**src/rtl/exp_envelope_pkg.sv**
```systemverilog
// exp_envelope_pkg: shared types, width helpers and decay-table generator for exp_envelope_mc
package exp_envelope_pkg;

    typedef enum logic [1:0] {IDLE, DECAY, DONE} state_t;

    function automatic int ch_width(input int n);
        return (n > 1) ? $clog2(n) : 1;
    endfunction

    function automatic int idx_width(input int n);
        return (n > 1) ? $clog2(n) : 1;
    endfunction

    // coef[0] is just below unity, each following entry is the previous one scaled by num/256
    function automatic int exp_coef(input int k, input int coef_w, input int num);
        longint c;
        c = (longint'(1) << coef_w) - 1;
        for (int i = 0; i < k; i++)
            c = (c * num) / 256;
        return int'(c);
    endfunction

endpackage

```
**src/rtl/exp_coef_rom.sv**
```systemverilog
// exp_coef_rom: decay coefficient table with one-cycle registered read
module exp_coef_rom import exp_envelope_pkg::*; #(
    parameter int COEF_W = 10,
    parameter int STEPS = 64,
    parameter int DECAY_NUM = 248,
    localparam int IDX_W = idx_width(STEPS)
) (
    input  logic              clk,
    input  logic              en,
    input  logic [IDX_W-1:0]  addr,
    output logic [COEF_W-1:0] coef
);

    logic [COEF_W-1:0] rom [STEPS];

    for (genvar k = 0; k < STEPS; k++) begin : g_rom
        assign rom[k] = COEF_W'(exp_coef(k, COEF_W, DECAY_NUM));
    end

    always_ff @(posedge clk)
        if (en) coef <= rom[addr];

endmodule

```
**src/rtl/exp_envelope_mc.sv**
```systemverilog
// exp_envelope_mc: per-channel note-triggered exponential decay applied to a
// channel-tagged sample stream, two-stage pipeline with valid/ready backpressure
module exp_envelope_mc import exp_envelope_pkg::*; #(
    parameter int SAMPLE_W = 16,
    parameter int COEF_W = 10,
    parameter int CHANNELS = 4,
    parameter int STEPS = 64,
    parameter int DUR_W = 6,
    parameter int STEP_SHIFT = 4,
    parameter int DECAY_NUM = 248,
    localparam int CH_W = ch_width(CHANNELS),
    localparam int IDX_W = idx_width(STEPS)
) (
    input  logic                       clk,
    input  logic                       reset,
    input  logic [CHANNELS-1:0]        note_start,
    input  logic [DUR_W-1:0]           duration,
    input  logic                       in_valid,
    output logic                       in_ready,
    input  logic [CH_W-1:0]            in_chan,
    input  logic signed [SAMPLE_W-1:0] in_sample,
    output logic                       out_valid,
    input  logic                       out_ready,
    output logic [CH_W-1:0]            out_chan,
    output logic signed [SAMPLE_W-1:0] out_sample,
    output logic [CHANNELS-1:0]        active
);

    localparam int CNT_W = DUR_W + STEP_SHIFT;

    state_t             st   [CHANNELS];
    logic [IDX_W-1:0]   step [CHANNELS];
    logic [CNT_W-1:0]   cnt  [CHANNELS];
    logic [DUR_W-1:0]   dur  [CHANNELS];

    logic                       stall, acc, hit, live, v1, live1;
    logic [CHANNELS-1:0]        sel;
    logic [CH_W-1:0]            ch1;
    logic signed [SAMPLE_W-1:0] smp1;
    logic [IDX_W-1:0]           rom_addr;
    logic [COEF_W-1:0]          coef, coef_eff;
    logic signed [COEF_W+SAMPLE_W:0] prod;

    assign stall = out_valid && !out_ready;
    assign in_ready = !stall;
    assign acc = in_valid && in_ready;
    assign hit = int'(in_chan) < CHANNELS;
    // coefficient comes from the pre-update state; a same-cycle trigger forces step 0
    assign live = hit && (note_start[in_chan] || st[in_chan] == DECAY);
    assign rom_addr = (hit && !note_start[in_chan]) ? step[in_chan] : '0;
    assign coef_eff = live1 ? coef : '0;
    assign prod = $signed({1'b0, coef_eff}) * smp1;

    always_comb begin
        sel = '0;
        if (acc && hit) sel[in_chan] = 1'b1;
    end

    for (genvar c = 0; c < CHANNELS; c++) begin : g_act
        assign active[c] = st[c] == DECAY;
    end

    exp_coef_rom #(.COEF_W(COEF_W), .STEPS(STEPS), .DECAY_NUM(DECAY_NUM)) u_rom (
        .clk(clk),
        .en(!stall),
        .addr(rom_addr),
        .coef(coef)
    );

    // period-1 is the latched duration followed by STEP_SHIFT ones
    always_ff @(posedge clk) begin
        for (int c = 0; c < CHANNELS; c++) begin
            if (reset) begin
                st[c] <= IDLE;
                step[c] <= '0;
                cnt[c] <= '0;
                dur[c] <= '0;
            end else if (note_start[c]) begin
                st[c] <= DECAY;
                step[c] <= '0;
                dur[c] <= duration;
                cnt[c] <= CNT_W'(sel[c]);
            end else if (sel[c] && st[c] == DECAY) begin
                if (cnt[c] == {dur[c], {STEP_SHIFT{1'b1}}}) begin
                    cnt[c] <= '0;
                    if (step[c] == IDX_W'(STEPS - 1)) st[c] <= DONE;
                    else step[c] <= step[c] + 1'b1;
                end else begin
                    cnt[c] <= cnt[c] + 1'b1;
                end
            end
        end
    end

    always_ff @(posedge clk) begin
        if (reset) begin
            v1 <= 1'b0;
            live1 <= 1'b0;
            ch1 <= '0;
            smp1 <= '0;
            out_valid <= 1'b0;
            out_chan <= '0;
            out_sample <= '0;
        end else if (!stall) begin
            v1 <= acc;
            live1 <= live;
            ch1 <= in_chan;
            smp1 <= in_sample;
            out_valid <= v1;
            out_chan <= ch1;
            out_sample <= SAMPLE_W'(prod >>> COEF_W);
        end
    end

endmodule

```
**config.mk**
```make
export PLATFORM = ihp-sg13g2
export DESIGN_NAME = exp_envelope_mc
export DESIGN_NICKNAME = d
export VERILOG_FILES = /design/src/rtl/exp_envelope_pkg.sv /design/src/rtl/exp_coef_rom.sv /design/src/rtl/exp_envelope_mc.sv
export SDC_FILE = /design/constraint.sdc
export NUM_CORES = 1
export LEC_CHECK = 0
export BUFFER_PORTS_ARGS = -buffer_cell sg13g2_buf_1
export CORE_UTILIZATION = 40
export DETAILED_ROUTE_END_ITERATION = 8
export SYNTH_ARGS = -nofsm -noshare
export SYNTH_HDL_FRONTEND = slang
export SYNTH_SLANG_ARGS = --single-unit
export TNS_END_PERCENT = 10
```
**constraint.sdc**
```tcl
create_clock -name clk -period 2.94 [get_ports clk]
set_input_delay 0.147 -clock clk [delete_from_list [all_inputs] [get_ports clk]]
set_output_delay 0.147 -clock clk [all_outputs]
set_load 0.01 [all_outputs]
```
# Yosys cells after proc, flatten, opt, wreduce, memory -nomap -nowiden
# Memories as Yosys holds them, arrays and structs flattened. A register that Yosys moved wholly into a read port is not among the register bits.
# Cells that the tools add are included.
word_totals:
  register_bits: 39
  latchBits: 0
  ramBits: 96
  romBits: 640
  in_bits: 32
  output_inout_bits: 24
  wordCells: 221
  memories: 5
memory_table:
  columns: ["name", "depth", "word_bits", "read_ports", "rd_clocked_by_memory_dff", "wr", "line_no", "source"]
  rows:
  - ["(name not given)", 64, 10, 1, 1, 0, "exp_coef_rom.sv:21", "if (en) coef <= rom[addr];"]
  - ["cnt", 4, 10, 4, 0, 4, "exp_envelope_mc.sv:33", "logic [CNT_W-1:0] cnt [CHANNELS];"]
  - ["dur", 4, 6, 4, 0, 4, "exp_envelope_mc.sv:34", "logic [DUR_W-1:0] dur [CHANNELS];"]
  - ["step", 4, 6, 5, 0, 4, "exp_envelope_mc.sv:32", "logic [IDX_W-1:0] step [CHANNELS];"]
  - ["st", 4, 2, 5, 0, 4, "exp_envelope_mc.sv:31", "state_t st [CHANNELS];"]
op_classes:
  n_addsub: 8
  multipliers: 1
  div: 0
  n_lt_le_gt_ge: 2
  n_eq_ne: 13
  n_shift: 0
  n_mux: 141
  bitwise_logic: 33
  n_reduce_logical: 11
op_table:
  columns: ["cell", "count"]
  rows:
  - ["$mux 10", 13]
  - ["$mux 1", 104]
  - ["$mux 6", 13]
  - ["$add 10x1->10 const B", 4]
  - ["$eq 10x10->1", 4]
  - ["$or 1x1->1", 32]
  - ["$mul 11x16->26", 1]
  - ["$add 6x1->6 const B", 4]
  - ["$eq 6x6->1 const B", 4]
  - ["$mux 2", 8]
  - ["$eq 2x1->1 const B", 5]
  - ["$logic_and 1x1->1", 7]
  - ["$not 6->7", 1]
  - ["$mux 4", 1]
  - ["$logic_not 1->1", 3]
  - ["$lt 2x3->1 const B", 1]
  - ["$bmux 1 s2", 1]
  - ["$demux 1 s2", 1]
  - ["$ge 2x1->1 const B", 1]
  - ["$logic_or 1x1->1", 1]

# Depth between registers and ports, before layout
depth:
  ltp_word: 12
  ltp_mapped: 31
  depth_no_buf: 24

# Modules after synthesis
# From an unflattened synthesis, not the netlist that was laid out.
unflattened:
  hier_cells: 2674
  area_unflattened_um2: 32290.6
by_module_without_submodules:
  columns: ["module", "instances", "cells_each", "area_per_inst_um2", "seq_area_each_um2"]
  rows:
  - ["exp_envelope_mc", 1, 2466, 29854.2, 6613.5]
  - ["exp_coef_rom", 1, 208, 2436.4, 489.9]

# Worst setup path after synthesis
# Ideal clock, no wire load.
synth_path:
  path_kind: "register to register"
  startpoint: "register u_rom.coef[3]"
  endpoint: "register out_sample[15]"
  setup_time_ns: 0.126
  t_arrival_ns: 3.139
  t_required_ns: 2.814
  path_slack_ns: -0.325
  stages_incl_launch_ff: 29
  synth_period_minus_slack_ns: 3.265
  cell_sequence: "dfrbpq_1 buf_8 buf_8 buf_8 buf_2 nand2_1 xnor2_1 xnor2_1 nor2_2 a21o_1 buf_1 xnor2_1 nor3_1 a21o_1 xor2_1 xnor2_1 xor2_1 nand4_1 nor4_2 a21oi_2 a21o_2 a21o_2 a21oi_2 o21ai_1 a21oi_1 o21ai_1 a21o_1 nand3_1 a21oi_2"
synth_via:
  elab_chain_len: 2
synth_lines:
  columns: ["element", "line_no", "source"]
  rows:
  - ["from (decl)", "exp_coef_rom.sv:11", "output logic [COEF_W-1:0] coef"]
  - ["$mux 10", "exp_envelope_mc.sv:51", "assign coef_eff = live1 ? coef : '0;"]
  - ["$mul 11x16->26", "exp_envelope_mc.sv:52", "assign prod = $signed({1'b0, coef_eff}) * smp1;"]
  - ["to (signal assigned)", "exp_envelope_mc.sv:111", "out_sample <= SAMPLE_W'(prod >>> COEF_W);"]
  - ["to (decl)", "exp_envelope_mc.sv:25", "output logic signed [SAMPLE_W-1:0] out_sample,"]
# Every way passes these cells.
# A chain may end at the register's enable or synchronous reset.

# Final worst setup path
layout_path:
  startpoint: "register u_rom.coef[4]"
  endpoint: "register out_sample[15]"
# The elaborated chain is that of the path after synthesis.

==> summary.txt <==
STA
  – Unrepaired setup endpoints after global routing: yes
  – FMAX: between 200 and 300 MHz
  – Final period util: 125%
  – Max-fanout violation count: 1
  – Min Tclk post-route: ~3.7 ns
  – Final setup viols: 13
  – Tightest Pin Transition: ~0.43 ns
  – Relative slew slack: between 80% and 90%
  – Setup Skew: between 0.03 and 0.04 ns
  – Max Slew Vio Count: 0
  – Hold Slack: 0.0376 ns
  – Setup TNS: -4.97 ns
  – PnR worst setup slack: -0.737 ns
  – Fin. Hold Viols: 0

Finish
  – Area Overhead vs Synth: 21.9%
  – # diodes: 0
  – Layout fillers: between 4,000 and 5,000
  – Fin nets: roughly 3,300
  – Share of layout cells above drive strength 1: roughly 6.8%
  – Finished Core Util: a little under 50%
  – Design Area, Final: about 0.038 mm²

Floorplanning
  – # IOs: 56
  – Initial Utilization: between 40% and 50%
  – Core box area: between 0.07 and 0.08 mm²
  – Num rows: 73
  – Tap cells: 0
  – Die height: roughly 310 µm
  – DIE AREA: 0.0986 mm²
  – Chip Width: approximately 310 µm

Yosys
  – Synth Register Bits: roughly 150
  – Sequential area share after synthesis: 22.8%
  – Syn Area/Cell: about 12 µm²
  – Post-synth top area cell: dfrbpq_1
  – Syn Inst Count: 2,572
  – Top-count cell post-synth: nand2_1
  – Synth area leaders: dfrbpq_1 23%, xnor2_1 9.7%, nand2_1 9.3%, o21ai_1 6.7%, a21oi_1 5.8%
  – Yosys cell types: 40
  – Mapped Area: roughly 0.031 mm²
  – Top-area cell type share of the netlist area: a little under a quarter
  – Synth cell count leaders: 399 x nand2_1, 229 x o21ai_1, 215 x nor2_1, 208 x xnor2_1, 204 x buf_1
  – Ys Warns: 1
  – Main flop type after synthesis: dfrbpq_1

Critical path
  – Worst setup SP type: flip-flop
  – Setup CP Type: reg2reg
  – Worst R2R Setup Slack: -0.74 ns
  – RR Endpoint: out_sample[15]
  – Reg-to-Reg Start: u_rom.coef[4]
  – Arrival time worst endpoint: 3.84 ns
  – Most used cell, CP: xnor2_1
  – R2R cell count: 28
  – Crit-path max FO: 7
  – CP Capture Type: flip-flop
  – CP max stage delay: 0.22 ns
  – Slowest CP cell: dfrbpq_2
  – CP required: about 3.1 ns

Place
  – Cell Area, Placed: between 0.03 and 0.04 mm²
  – Placement Setup Slack: -0.996 ns
  – GPL Wtd Cong: roughly 0.49
  – Hpwl dp: 56.0 mm
  – Port bufs: 55

Route
  – Via-to-Cell Ratio: 5.78
  – Pre-antenna DRT Iters: 5
  – Via Count: 18,900
  – Final ANT Viol Nets: 0
  – Final wirelength: 69.7 mm
  – DRT iter0 DRCs: between 1,000 and 1,500
  – # DRC: 0
  – Avg WL per Cell: 21.3 µm

Clock network
  – Maximum clock path buffer count: 3
  – Clock Sinks: roughly 150
  – Worst skew pair latency: 0.31 ns
  – Root buffer cell: buf_16
  – Total CTS buffers: 49
  – CTS tree: done
  – Clock slew at reported path FFs: roughly 0.020 ns
  – Htree depth: 5

Pwr
  – VDD IR max: between 7000 and 8000 µV
  – Leakage: between 2000 and 3000 nW
  – Cell Pwr Density: between 200 and 250 mW/mm²

Hold path
  – Worst Hold End: smp1[12]
  – WHS Path Cells: 3
  – Min-delay src: in_sample[12]
  – Hold WC Path Type: in2reg

Global route
  – Antenna violations before repair: 0
  – First-pass GRT wire length: about 110 mm
  – Total track usage: under 10%
  – Vias in the first global route: roughly 18,000
  – Largest net degree at the start of global routing: 17
  – Grt ovf: 0

Status
  – Failing checks: fanout limit, setup timing
  – Status: complete, but fails checks

Run
  – Max-cap viol count: 0
through the flow:
stage,total power [mW],cells
after global routing,9.15,3269
final,8.73,3269
after global placement,5.20,3160
after floorplan,4.53,2716
after CTS,8.71,3253
after detailed placement,5.28,3160
layout make-up:
| type | instances | area (µm²) | area share (%) |
|---|---|---|---|
| Multi-Input combinational cell | 2049 | 20600 | 54.4 |
| Inverter | 63 | 343 | 0.903 |
| Tie cell | 145 | 1050 | 2.77 |
| Timing Repair Buffer | 803 | 6500 | 17.1 |
| Sequential cell | 145 | 7120 | 18.8 |
| Clock buffer | 49 | 2220 | 5.86 |
| Clock inverter | 15 | 81.6 | 0.215 |
repair_timing:
action | CTS | global route
gates resized for setup | 33 | 31
setup buffers | 25 | 16
hold buffers | 5 | 0
endpoints found under the setup margin | 14 | 14
hold endpoints to repair | 6 | 0
pin swaps | 56 | 62
layout by cell type (no fill, tap or decap), types with 62 or more instances in the layout:
master / Yosys / routed
a21oi_1: 200 / 191
nand2_1: 399 / 392
nand4_1: 62 / 62
xor2_1: 113 / 113
tiehi: 1 / 145
inv_1: 63 / 78
and2_1: 65 / 65
dfrbpq_1: 145 / 135
nor2_1: 215 / 213
nand2b_1: 87 / 86
buf_1: 204 / 686
nand3_1: 99 / 99
xnor2_1: 208 / 208
a22oi_1: 62 / 62
o21ai_1: 229 / 229
buf_2: 50 / 75
power breakdown:
group	internal, mW	switching, mW
sequential	2.81	0.0599
combinational	1.13	1.37
clock	2.43	0.931
total	6.37	2.36
kinds of logic after synthesis:
family	Yosys count	synth area share (%)
mux	36	2.42
simple gates	1119	30.3
xor+xnor	321	15.0
compound gates	573	18.2
other cells	1	0.0233
flops	145	22.8
buf+inv	377	11.3
routing by layer:
layer / track usage (%) / vias up / wire length (µm)
Metal1: - / 9900 / -
Metal2: 24.1 / 8362 / 37400
Metal3: 13.5 / 645 / 28500
Metal4: 0.290 / 4 / 3760
Metal5: 0 / - / 9
how the worst max path moves through the flow:
stage	from	endpoint	slack (ns)
2_1_floorplan	u_rom.coef[5]	out_sample[15]	-0.26
3_3_place_gp	u_rom.coef[3]	out_sample[15]	-0.87
3_5_place_dp	u_rom.coef[3]	out_sample[15]	-1.0
4_1_cts	u_rom.coef[5]	out_sample[15]	-0.62
5_1_grt	u_rom.coef[4]	out_sample[15]	-0.97
6_report	u_rom.coef[4]	out_sample[15]	-0.74
flip-flops by register name (all words and copies together) (netlist names):
signal      count
out_chan        2
cnt            40
u_rom.coef     10
out_sample     16
step           24
st              8
out_valid       1
dur            24
ch1             2
v1              1
smp1           16
live1           1
critical path: cells and delay by family (launching register included):
| family | cells | cell delay, ns |
|---|---|---|
| AO/OA/AOI/OAI | 8 | 1.01 |
| XOR/XNOR | 6 | 0.78 |
| flip-flops | 1 | 0.22 |
| buffers and inverters | 6 | 0.66 |
| AND/OR/NAND/NOR | 8 | 0.90 |
(Power assumes the default switching activity.)
